File: src/rtl/egm_stimulus_responder_if.sv
// Stimulus/response bus between the EGM-side host and the hardware responder.
// master: drives stimulus and configuration; slave: the responder.
interface egm_stimulus_responder_if #(
    parameter int unsigned DELAY_W = 16,
    parameter int unsigned PULSE_W = 8,
    parameter int unsigned CNT_W   = 16
);
    logic               stimulus;
    logic               enable;
    logic [DELAY_W-1:0] delay_cycles;
    logic [PULSE_W-1:0] pulse_cycles;
    logic               clear_counts;
    logic               response;
    logic               busy;
    logic [CNT_W-1:0]   resp_count;
    logic [CNT_W-1:0]   miss_count;
    logic [1:0]         state_dbg;

    modport master (
        output stimulus, enable, delay_cycles, pulse_cycles, clear_counts,
        input  response, busy, resp_count, miss_count, state_dbg
    );

    modport slave (
        input  stimulus, enable, delay_cycles, pulse_cycles, clear_counts,
        output response, busy, resp_count, miss_count, state_dbg
    );
endinterface

File: src/rtl/egm_stimulus_responder.sv
// Hardware EGM responder: synchronises stimulus, waits a programmed delay, drives a response pulse.
// Optional build macro EGM_RESP_JITTER_EN adds 0..15 cycles of LFSR jitter to the delay.
module egm_stimulus_responder #(
    parameter int unsigned SYNC_STAGES = 2,
    parameter int unsigned DELAY_W     = 16,
    parameter int unsigned PULSE_W     = 8,
    parameter int unsigned CNT_W       = 16
) (
    input logic                     clkin_50,
    input logic                     rst_n,
    egm_stimulus_responder_if.slave bus
);
    typedef enum logic [1:0] {
        StIdle    = 2'b00,
        StDelay   = 2'b01,
        StPulse   = 2'b10,
        StWaitLow = 2'b11
    } state_e;

    state_e               state_q, state_d;
    logic [SYNC_STAGES-1:0] sync_q;
    logic                 stim_d_q;
    logic                 stim_s;
    logic                 rise;
    logic [DELAY_W-1:0]   dcnt_q, dcnt_d;
    logic [DELAY_W-1:0]   delay_eff;
    logic [PULSE_W-1:0]   pcnt_q, pcnt_d;
    logic                 response_q;
    logic                 busy_q;
    logic [CNT_W-1:0]     resp_count_q, resp_count_d;
    logic [CNT_W-1:0]     miss_count_q, miss_count_d;
    logic                 resp_inc;
    logic                 miss_inc;

    assign stim_s = sync_q[SYNC_STAGES-1];
    assign rise   = stim_s & ~stim_d_q;

`ifdef EGM_RESP_JITTER_EN
    logic [7:0]       lfsr_q;
    logic [DELAY_W:0] delay_sum;

    always_ff @(posedge clkin_50 or negedge rst_n) begin
        if (!rst_n) begin
            lfsr_q <= 8'h5A;
        end else begin
            lfsr_q <= {lfsr_q[6:0], lfsr_q[7] ^ lfsr_q[5] ^ lfsr_q[4] ^ lfsr_q[3]};
        end
    end

    // Extra carry bit detects overflow so the jittered delay saturates instead of wrapping.
    assign delay_sum = {1'b0, bus.delay_cycles} + {{(DELAY_W - 3){1'b0}}, lfsr_q[3:0]};
    assign delay_eff = delay_sum[DELAY_W] ? '1 : delay_sum[DELAY_W-1:0];
`else
    assign delay_eff = bus.delay_cycles;
`endif

    always_comb begin
        state_d  = state_q;
        dcnt_d   = dcnt_q;
        pcnt_d   = pcnt_q;
        resp_inc = 1'b0;
        miss_inc = 1'b0;
        unique case (state_q)
            StIdle: begin
                if (rise && bus.enable) begin
                    dcnt_d  = delay_eff;
                    pcnt_d  = (bus.pulse_cycles == '0) ? PULSE_W'(1) : bus.pulse_cycles;
                    state_d = (delay_eff == '0) ? StPulse : StDelay;
                end
            end
            StDelay: begin
                miss_inc = rise;
                dcnt_d   = dcnt_q - DELAY_W'(1);
                if (dcnt_q == DELAY_W'(1)) state_d = StPulse;
            end
            StPulse: begin
                miss_inc = rise;
                pcnt_d   = pcnt_q - PULSE_W'(1);
                if (pcnt_q == PULSE_W'(1)) begin
                    state_d  = StWaitLow;
                    resp_inc = 1'b1;
                end
            end
            StWaitLow: begin
                miss_inc = rise;
                if (!stim_s) state_d = StIdle;
            end
        endcase
    end

    // Clear wins over a same-cycle increment; both counters stick at all-ones.
    always_comb begin
        resp_count_d = resp_count_q;
        miss_count_d = miss_count_q;
        if (bus.clear_counts) begin
            resp_count_d = '0;
            miss_count_d = '0;
        end else begin
            if (resp_inc && (resp_count_q != '1)) resp_count_d = resp_count_q + CNT_W'(1);
            if (miss_inc && (miss_count_q != '1)) miss_count_d = miss_count_q + CNT_W'(1);
        end
    end

    always_ff @(posedge clkin_50 or negedge rst_n) begin
        if (!rst_n) begin
            sync_q       <= '0;
            stim_d_q     <= 1'b0;
            state_q      <= StIdle;
            dcnt_q       <= '0;
            pcnt_q       <= '0;
            response_q   <= 1'b0;
            busy_q       <= 1'b0;
            resp_count_q <= '0;
            miss_count_q <= '0;
        end else begin
            sync_q       <= {sync_q[SYNC_STAGES-2:0], bus.stimulus};
            stim_d_q     <= stim_s;
            state_q      <= state_d;
            dcnt_q       <= dcnt_d;
            pcnt_q       <= pcnt_d;
            response_q   <= (state_d == StPulse);
            busy_q       <= (state_d != StIdle);
            resp_count_q <= resp_count_d;
            miss_count_q <= miss_count_d;
        end
    end

    assign bus.response   = response_q;
    assign bus.busy       = busy_q;
    assign bus.resp_count = resp_count_q;
    assign bus.miss_count = miss_count_q;
    assign bus.state_dbg  = state_q;
endmodule
File: src/flat_wrapper.sv
// flat-port wrapper written by rule: the top's interface ports become plain ports
module egm_stimulus_responder_flat 
#(
    parameter int unsigned SYNC_STAGES = 2,
    parameter int unsigned DELAY_W     = 16,
    parameter int unsigned PULSE_W     = 8,
    parameter int unsigned CNT_W       = 16
)
  (clkin_50, rst_n, bus_stimulus, bus_enable, bus_delay_cycles, bus_pulse_cycles, bus_clear_counts, bus_response, bus_busy, bus_resp_count, bus_miss_count, bus_state_dbg);
  egm_stimulus_responder_if #(.DELAY_W(DELAY_W), .PULSE_W(PULSE_W), .CNT_W(CNT_W)) bus_i ();
  input logic clkin_50;
  input logic rst_n;
  input wire logic [$bits(bus_i.stimulus)-1:0] bus_stimulus;
  input wire logic [$bits(bus_i.enable)-1:0] bus_enable;
  input wire logic [$bits(bus_i.delay_cycles)-1:0] bus_delay_cycles;
  input wire logic [$bits(bus_i.pulse_cycles)-1:0] bus_pulse_cycles;
  input wire logic [$bits(bus_i.clear_counts)-1:0] bus_clear_counts;
  output wire logic [$bits(bus_i.response)-1:0] bus_response;
  output wire logic [$bits(bus_i.busy)-1:0] bus_busy;
  output wire logic [$bits(bus_i.resp_count)-1:0] bus_resp_count;
  output wire logic [$bits(bus_i.miss_count)-1:0] bus_miss_count;
  output wire logic [$bits(bus_i.state_dbg)-1:0] bus_state_dbg;
  assign bus_i.stimulus = bus_stimulus;
  assign bus_i.enable = bus_enable;
  assign bus_i.delay_cycles = bus_delay_cycles;
  assign bus_i.pulse_cycles = bus_pulse_cycles;
  assign bus_i.clear_counts = bus_clear_counts;
  assign bus_response = bus_i.response;
  assign bus_busy = bus_i.busy;
  assign bus_resp_count = bus_i.resp_count;
  assign bus_miss_count = bus_i.miss_count;
  assign bus_state_dbg = bus_i.state_dbg;
  egm_stimulus_responder #(.SYNC_STAGES(SYNC_STAGES), .DELAY_W(DELAY_W), .PULSE_W(PULSE_W), .CNT_W(CNT_W)) u_core (.clkin_50(clkin_50), .rst_n(rst_n), .bus(bus_i));
endmodule
File: config.mk
export PLATFORM = asap7
export DESIGN_NAME = egm_stimulus_responder_flat
export DESIGN_NICKNAME = d
export VERILOG_FILES = /design/src/rtl/egm_stimulus_responder_if.sv /design/src/rtl/egm_stimulus_responder.sv /design/src/flat_wrapper.sv
export SDC_FILE = /design/constraint.sdc
export NUM_CORES = 1
export LEC_CHECK = 0
export ABC_AREA = 1
export CAP_MARGIN = 20
export CORE_MARGIN = 2
export CORE_UTILIZATION = 25
export CORNER = TC
export CTS_CLUSTER_DIAMETER = 15
export CTS_CLUSTER_SIZE = 28
export DETAILED_ROUTE_END_ITERATION = 16
export DONT_BUFFER_PORTS = 1
export PLACE_DENSITY = 0.46
export SYNTH_ARGS = -nofsm -noshare
export SYNTH_HDL_FRONTEND = slang
export SYNTH_SLANG_ARGS = --single-unit
File: constraint.sdc
# times in ps, capacitances in fF
create_clock -name clkin_50 -period 290 [get_ports clkin_50]
set_clock_uncertainty 10 [all_clocks]
set_input_delay 14.5 -clock clkin_50 [delete_from_list [all_inputs] [get_ports clkin_50]]
set_output_delay 14.5 -clock clkin_50 [all_outputs]
set_load 1 [all_outputs]
Word level (Yosys, flattened, before mapping)
Index checks and enable logic that the tools add are counted.

word-level totals
  register bits = 63
  bits in latches = 0
  RAM bits = 0
  bits in read-only memories = 0
  input bits = 29
  output and inout bits = 36
  word-level logic and storage cells = 56
  memories kept = 0

operators by class
  add/subtract/negate cells = 4
  multipliers = 0
  divide/modulo/power cells = 0
  order comparisons = 0
  equal/unequal tests = 9
  shifts and indexed selects = 0
  muxes and demuxes = 18
  bitwise gates (word level) = 2
  reduce and logical (&&, ||, !) cells = 14

operators with widths
  kind                                                number
  two-way mux 16 bit                                  5
  adder 16 x 1 -> 16 bit, second input constant       2
  != test 16 bit, second input constant               2
  one-hot mux 16 bit (2 select lines)                 1
  == test 16 x 1 -> 1 bit, second input constant      1
  zero test 16 bit                                    1
  two-way mux 8 bit                                   2
  one-hot mux 8 bit (2 select lines)                  1
  subtractor 16 x 1 -> 16 bit, second input constant  1
  two-way mux 2 bit                                   5
  nonzero test 2 bit                                  5
  == test 8 x 1 -> 1 bit, second input constant       1
  zero test 8 bit                                     1
  one-hot mux 2 bit (4 select lines)                  1
  subtractor 8 x 1 -> 8 bit, second input constant    1
  == test 2 bit, second input constant                3
  AND reduction 2 bit                                 2
  logical AND 1 bit                                   3
  two-way mux 1 bit                                   3
  OR reduction 3 bit                                  1
  == test 2 x 1 -> 1 bit, second input constant       1
  zero test 2 bit                                     1
  != test 2 x 1 -> 1 bit, second input constant       1
  AND 1 bit                                           1
  inverter 1 bit                                      1

Logic depth before layout (Yosys ltp)
Gate-level depths: netlist of run 1.

  depth after elaboration = 6
  mapped depth = 10
  depth with buffers taken out = 9

Worst setup path before layout of run 1
No wires, ideal clock.

  path kind = reg2reg
  from = register u_core.resp_count_q[0], in the netlist u_core.bus.resp_count[0]
  to = register u_core.resp_count_q[9], in the netlist u_core.bus.resp_count[9]
  setup time = 28.1 ps
  arrival = 276.0 ps
  required time = 251.9 ps
  slack = -24.1 ps
  stages on the path, launching flop included = 9
  buffers on the path = 0
  period minus slack after synthesis = 314.1 ps
  cell sequence = DFFASRHQNx1 NOR2x2 NAND2x2 NOR3x2 NAND2x2 OAI21x1 INVx1 NAND2x1 AOI21x1

on the way
  longest elaborated chain between the ends = 3
  elaborated cells on any way between the ends = 6
  classes of those cells = add/sub: 1; eq/ne: 1; mux: 2; reduce/logical: 2

ends and longest elaborated chain
  what                                                      RTL line                       RTL
  from (decl)                                               egm_stimulus_responder.sv:30   logic [CNT_W-1:0] resp_count_q, resp_count_d;
  from (signal assigned)                                    egm_stimulus_responder.sv:123  resp_count_q <= resp_count_d;
  adder 16 x 1 -> 16 bit or != test 16 bit (tied branches)  egm_stimulus_responder.sv:99   if (resp_inc && (resp_count_q != '1)) resp_count_d = resp_count_q + CNT_W'(1);
  two-way mux 16 bit or logical AND 1 bit (tied branches)   egm_stimulus_responder.sv:99
  two-way mux 16 bit or nonzero test 2 bit (tied branches)  -

Parallel ways exist; a longest one is shown, timed or not. The select of a mux whose other input is x is not followed.
A chain may end at the register's enable or synchronous reset.

Worst setup path in the final report of run 1
  from = register u_core.stim_d_q
  to = register u_core.dcnt_q[8]

on the way
  longest elaborated chain between the ends = 5

ends and longest elaborated chain
  what                              RTL line                       RTL
  from (decl)                       egm_stimulus_responder.sv:22   logic stim_d_q;
  from (signal assigned)            egm_stimulus_responder.sv:117  stim_d_q <= stim_s;
  inverter 1 bit                    egm_stimulus_responder.sv:36   assign rise = stim_s & ~stim_d_q;
  AND 1 bit                         egm_stimulus_responder.sv:36
  logical AND 1 bit                 egm_stimulus_responder.sv:65   if (rise && bus.enable) begin
  != test 2 x 1 -> 1 bit (no line)  -
  AND reduction 2 bit (no line)     -
  to (signal assigned)              egm_stimulus_responder.sv:119  dcnt_q <= dcnt_d;
  to (decl)                         egm_stimulus_responder.sv:25   logic [DELAY_W-1:0] dcnt_q, dcnt_d;

Every way passes these cells.

==> flow_metrics.env, run 1 <==
export IMPL_grt_usage_pct=4.65
export IMPL_avgSynthCellArea_sq_um=0.132
export IMPL_status="complete, no violations"
export IMPL_yosys_warnings=1
export IMPL_whs_endpoint="u_core.bus.state_dbg[1]"
export IMPL_fmax_mhz=3530
export IMPL_initial_core_util_pct=25.6
export IMPL_max_clock_path_buffers=2
export IMPL_leakage_nw=70.5
export IMPL_r2r_end="u_core.dcnt_q[8]"
export IMPL_hp_class="in -> reg"
export IMPL_hold_violations=0
export IMPL_htree_levels=3
export IMPL_r2r_slack_ps=7
export IMPL_tightest_slew_ps=137
export IMPL_first_pass_iters=2
export IMPL_timing_rr_start="u_core.stim_d_q"
export IMPL_dp_cells=708
export IMPL_overflow=0
export IMPL_portBuffers=0
export IMPL_ys_seq_area_share_pct=37.6
export IMPL_grt_start_max_net_pins=64
export IMPL_post_route_min_period_ps=283
export IMPL_crit_path_start_kind="flop"
export IMPL_endpoint_kind="flop"
export IMPL_top_level_ports=65
export IMPL_routed_via_density=5.83
export IMPL_syn_area_sq_um=63.6
export IMPL_vias=4804
export IMPL_maxCapViolations=0
export IMPL_worstRegToRegCells=9
export IMPL_cts_sinks=63
export IMPL_cts_inserted_buffers=9
export IMPL_antenna_left=0
export IMPL_die_area_sq_um=398
export IMPL_rsz0062_at_grt="true"
export IMPL_gp_congestion=0.534
export IMPL_drtIter0Drc=67
export IMPL_utilization_pct=34.1
export IMPL_drc_errors=0
export IMPL_hpwl_mm=1.14
export IMPL_grt_pass1_wl_mm=2.36
export IMPL_cp_startpoint="u_core.stim_d_q"
export IMPL_n_antenna_cell=0
export IMPL_first_global_vias=4732
export IMPL_period_share_pct=97.7
export IMPL_power_density_nw_per_um2=9220
export IMPL_setup_viol=0
export IMPL_die_height_um=19.9
export IMPL_synth_seq_cells=63
export IMPL_path_class="reg -> reg"
export IMPL_chipWidth_um=19.9
export IMPL_finalPower_uw=782
export IMPL_clk_pin_slew_ps=21
export IMPL_slew_headroom_pct=57.1
export IMPL_areaGrowthSynthToFinish_pct=33.4
export IMPL_ys_types=37
export IMPL_crit_required_ps=325
export IMPL_vdd_drop_max_v=0.00273
export IMPL_place_area_sq_um=75.0
export IMPL_drive_above_1_share_pct=36.2
export IMPL_finalNonFillerCells=824
export IMPL_core_sq_um=249
export IMPL_wl_mm=1.50
export IMPL_design_area_sq_um=84.8
export IMPL_report_final_slew_viol_count=0
export IMPL_cp_arrival_ps=318
export IMPL_holdPathStages=6
export IMPL_avgRoutedWirePerCell_um=1.82
export IMPL_rows=58
export IMPL_root_buffer="BUFx4"
export IMPL_hold_start="bus_delay_cycles[10]"
export IMPL_finish_net_count=735
export IMPL_cts_tree="done"
export IMPL_worstSkewPairLatency_ps=63
export IMPL_cp_max_fo=10
export IMPL_synth_cells=481
==> critical path, cell delays in order (launching register included) <==
cell	delay (ps)
DFFASRHQNx1	62
INVx1	11
OR3x1	40
AOI21x1	29
BUFx6f	30
OAI21x1	12
BUFx2	20
AO21x1	21
BUFx2	20
OAI21x1	7
==> sequential cells by signal, indices dropped and copies added (netlist names) <==
register and cells:
u_core.bus.resp_count 16, u_core.bus.busy 1, u_core.bus.state_dbg 2, u_core.bus.response 1, u_core.dcnt_q 16, u_core.sync_q 2
u_core.bus.miss_count 16, u_core.pcnt_q 8, u_core.stim_d_q 1
==> layout by cell type (no fill, tap or decap), types with 2 or more instances in the layout <==
| cell type | instances |
|---|---|
| NOR3x1 | 3 |
| BUFx8 | 5 |
| AND3x1 | 10 |
| AO32x1 | 2 |
| NAND3x2 | 6 |
| BUFx6f | 7 |
| OR2x2 | 4 |
| OA21x2 | 19 |
| OR3x1 | 6 |
| BUFx2 | 93 |
| OR4x1 | 6 |
| NAND2x2 | 9 |
| XOR2x2 | 10 |
| AND4x1 | 3 |
| AOI22x1 | 3 |
| INVx2 | 10 |
| OAI21x1 | 38 |
| NAND2x1 | 56 |
| DFFASRHQNx1 | 63 |
| INVx1 | 68 |
| AO21x1 | 21 |
| NOR2x2 | 5 |
| NOR2x1 | 60 |
| BUFx4 | 9 |
| NAND3x1 | 5 |
| TIEHIx1 | 63 |
| OAI22x1 | 11 |
| BUFx10 | 2 |
| AOI21x1 | 32 |
| AND2x2 | 9 |
| BUFx3 | 61 |
==> metal layers <==
layer	wire, um	up-vias	global-route usage (%)	part of all wire (%)
M3	744	151	9.73	50
M1	-	1933	-	-
M6	0	0	0	0
M4	130	36	1.99	8.7
M7	0	-	0	0
M5	42	0	1.16	2.8
M2	581	2684	9.75	39
==> how the worst max path moves through the flow <==
stage,end,slack (ps)
detailed placement,u_core.bus.miss_count[8],6
finish,u_core.dcnt_q[8],7
global route,u_core.dcnt_q[8],-3
global placement,u_core.bus.miss_count[8],8
CTS,u_core.dcnt_q[3],3
floorplan,u_core.bus.resp_count[0],-18
==> timing repair <==
action | 4_1_cts | 5_1_grt
hold buffers | 93 | 2
hold endpoints to repair | 109 | 2
setup endpoints to repair | 0 | 8
setup buffers | 0 | 8
==> cells in the mapped netlist, drive strengths merged <==
master / n / share of area, %
NOR2: 65 / 9.3
OR3: 6 / 0.83
XNOR2: 1 / 0.25
AOI21: 32 / 5.9
AO21: 21 / 2.9
AO22: 1 / 0.21
NAND3: 11 / 3.0
OAI21: 38 / 7.0
NOR3: 4 / 1.2
AND3: 11 / 1.5
AO32: 2 / 0.37
NAND2: 65 / 9.4
OA21: 19 / 3.0
XOR2: 10 / 2.5
DFFASRHQN: 63 / 38
AOI211: 1 / 0.28
AOI22: 3 / 0.69
INV: 80 / 5.8
AND2: 9 / 1.2
OA22: 1 / 0.23
OR4: 6 / 0.96
TIEHI: 1 / 0.069
BUF: 12 / 1.9
OR2: 4 / 0.55
AND4: 3 / 0.48
OAI22: 11 / 2.5
AO31: 1 / 0.37
==> cell type report <==
type                            instances  area (sq um)
Tap cell                              116          3.38
Fill cell                            1210           164
Clock buffer                           13          1.65
Sequential cell                        63          23.9
Tie cell                               63          2.76
Timing Repair Buffer                  164          13.7
Inverter                               80          3.73
Multi-Input combinational cell        325          35.7
==> power breakdown <==
group	leakage (nW)	internal [mW]	switching (mW)
Sequential	9.89	0.234	0.0338
Clock	2.10	0.104	0.0906
Combinational	58.5	0.156	0.163
Total	70.5	0.495	0.287
==> through the flow <==
stage / TNS [ps] / setup slack [ps] / hold slack [ps]
floorplan: -252 / -17.5 / -16.7
global placement: 0 / 7.94 / -14.9
detailed placement: 0 / 6.00 / -14.8
CTS: 0 / 3.26 / 0.539
global route: -4.79 / -3.08 / 0.828
finish: 0 / 6.57 / 5.58
==> cell families (layout without fill, tap and decap cells) <==
group / after synthesis / after routing / share of synthesized area [%]
AOI/OAI and AO/OA: 130 / 130 / 23.4
xor gates and xnor gates: 11 / 11 / 2.77
buffers and inverters: 92 / 257 / 7.68
DFF: 63 / 63 / 37.6
other: 1 / 63 / 0.0688
and+or+nand+nor: 184 / 184 / 28.5
Note: power is estimated with default switching activity, not from simulation.
==> inputs of run 2 (changes only) <==
--- a/config.mk
+++ b/config.mk
@@ -8,13 +8,13 @@
 export ABC_AREA = 1
 export CAP_MARGIN = 20
 export CORE_MARGIN = 2
-export CORE_UTILIZATION = 25
+export CORE_UTILIZATION = 58
 export CORNER = TC
 export CTS_CLUSTER_DIAMETER = 15
 export CTS_CLUSTER_SIZE = 28
 export DETAILED_ROUTE_END_ITERATION = 16
 export DONT_BUFFER_PORTS = 1
-export PLACE_DENSITY = 0.46
+export PLACE_DENSITY = 0.83
 export SYNTH_ARGS = -nofsm -noshare
 export SYNTH_HDL_FRONTEND = slang
 export SYNTH_SLANG_ARGS = --single-unit
==> run 2 against run 1 <==
  * Setup slack got worse by 5.0 ps
  * Highest routed layer unchanged
  * Fmax is 1.7% lower
  * Combinational power is 8.5% higher
  * Critical endpoint unchanged
  * Sequential share of layout area grew 0.20 points
  * Wire length down 5.1%
  * Global-route usage grew 3.5 points
==> flow_metrics.env, run 2 (synthesized netlist as in run 1, its figures left out) <==
export IMPL_crit_path_max_incr_delay_ps=66
export IMPL_rsz0062_at_grt="true"
export IMPL_drtIter0Drc=77
export IMPL_fin_tns_setup_ps=0
export IMPL_final_common_cell="BUFx2"
export IMPL_portBuffers=0
export IMPL_avgRoutedWirePerCell_um=1.79
export IMPL_cts_sinks=63
export IMPL_power_frac_seq_pct=33.5
export IMPL_tightest_slew_ps=123
export IMPL_areaGrowthSynthToFinish_pct=32.4
export IMPL_core_sq_um=106
export IMPL_fmax_mhz=3470
export IMPL_hold_violations=0
export IMPL_rows=38
export IMPL_status="complete, no violations"
export IMPL_setup_viol=0
export IMPL_antenna_left=0
export IMPL_initial_core_util_pct=59.8
export IMPL_drc_errors=0
export IMPL_hp_class="in -> reg"
export IMPL_vdd_drop_max_v=0.00404
export IMPL_endpoint_kind="flop"
export IMPL_crit_chain="INVx1 > OR3x1 > AOI21x1 > BUFx4f > OAI21x1 > BUFx2 > AO21x1 > BUFx2 > OAI21x1"
export IMPL_place_worst_setup_slack_ps=3.40
export IMPL_slew_headroom_pct=61.5
export IMPL_chipWidth_um=14.5
export IMPL_wl_mm=1.42
export IMPL_period_share_pct=99.5
export IMPL_finish_net_count=744
export IMPL_holdWs_ps=4.66
export IMPL_root_buffer="BUFx2"
export IMPL_max_clock_path_buffers=2
export IMPL_final_cell_mix="108 x BUFx2, 68 x BUFx3, 67 x INVx1, 63 x DFFASRHQNx1, 63 x TIEHIx1"
export IMPL_die_height_um=14.5
export IMPL_routed_via_density=6.41
export IMPL_crit_slowest_cell="DFFASRHQNx1"
export IMPL_p_sw_uw=303
export IMPL_grt_pass1_wl_mm=2.29
export IMPL_grt_start_max_net_pins=64
export IMPL_maxCapViolations=0
export IMPL_clockPowerShare_pct=23.3
export IMPL_die_area_sq_um=209
export IMPL_finalPower_uw=800
export IMPL_cts_tree="done"
export IMPL_fin_ws_ps=1.53
export IMPL_worstSkewPairLatency_ps=64
export IMPL_path_class="reg -> reg"
export IMPL_first_global_vias=4816
export IMPL_clk_pin_slew_ps=33
export IMPL_first_pass_iters=4
export IMPL_gp_congestion=0.575
export IMPL_htree_levels=3
export IMPL_post_route_min_period_ps=288
export IMPL_crit_required_ps=325
export IMPL_drive_above_1_share_pct=37.5
export IMPL_vias=5101
export IMPL_report_final_slew_viol_count=0
export IMPL_p_sw_share_pct=37.9
export IMPL_n_antenna_cell=0
export IMPL_pwr_share_comb_pct=43.2
export IMPL_cp_max_fo=8
export IMPL_hpwl_um=970
export IMPL_crit_path_start_kind="flop"
export IMPL_overflow=0
export IMPL_top_level_ports=65
export IMPL_cp_arrival_ps=323
export IMPL_leakage_nw=70.9
export IMPL_utilization_pct=79.2
export IMPL_grt_usage_pct=8.18
export IMPL_cts_inserted_buffers=9
export IMPL_power_density_nw_per_um2=9500
export IMPL_p_int_uw=497
==> run 2: power groups by stage <==
| stage | Clock (mW) | Sequential (mW) | Combinational, mW |
|---|---|---|---|
| final | 0.187 | 0.268 | 0.346 |
| after global routing | 0.197 | 0.270 | 0.360 |
| after CTS | 0.189 | 0.269 | 0.317 |
| after detailed placement | 0 | 0.275 | 0.256 |
| after global placement | 0 | 0.274 | 0.252 |
| after floorplan | 0 | 0.277 | 0.217 |
==> run 2: cell type report <==
type,count,area [sq um]
Tap cell,76,2.22
Fill cell,383,22.2
Inverter,80,3.75
Clock buffer,15,1.59
Timing Repair Buffer,173,14.2
Clock inverter,1,0.0729
Tie cell,63,2.76
Sequential cell,63,23.9
Multi-Input combinational cell,325,35.8
==> run 2: timing repair <==
action / in CTS / in global routing
endpoints found under the hold margin: 120 / 1
endpoints found under the setup margin: 0 / 22
setup buffers: 0 / 14
hold buffers: 98 / 1
==> run 2: worst paths after layout <==
path	start	end	slack, ps	depth (start not counted)
min in group asynchronous	rst_n	u_core.bus.miss_count[5]	7	5
worst max register to register	u_core.stim_d_q	u_core.dcnt_q[8]	2	9
worst min-delay path	bus_stimulus	u_core.sync_q[0]	5	5
worst min register to register	u_core.sync_q[0]	u_core.sync_q[1]	39	1
worst max-delay path	u_core.stim_d_q	u_core.dcnt_q[8]	2	9
max in group asynchronous	rst_n	u_core.pcnt_q[0]	211	5
==> run 2: worst max-delay path, delay by kind of cell, from the launching register on <==
kind	cells	cell delay, ps
AO/OA/AOI/OAI	4	68
flip-flops	1	66
AND/OR/NAND/NOR	1	39
buffers and inverters	4	84
==> run 2: metal layers <==
layer	track usage [%]	wire (um)	vias to the layer above
M7	0	0	-
M6	0	0	0
M5	1.85	36	0
M4	3.19	173	45
M3	17.7	746	334
M2	16.8	464	2769
M1	-	-	1953
==> run 2: through the flow <==
step	instances	area, sq um
after floorplan	543	67.2
after global placement	667	73.7
after detailed placement	667	73.7
after CTS	781	82.7
after global routing	796	84.2
final	796	84.2
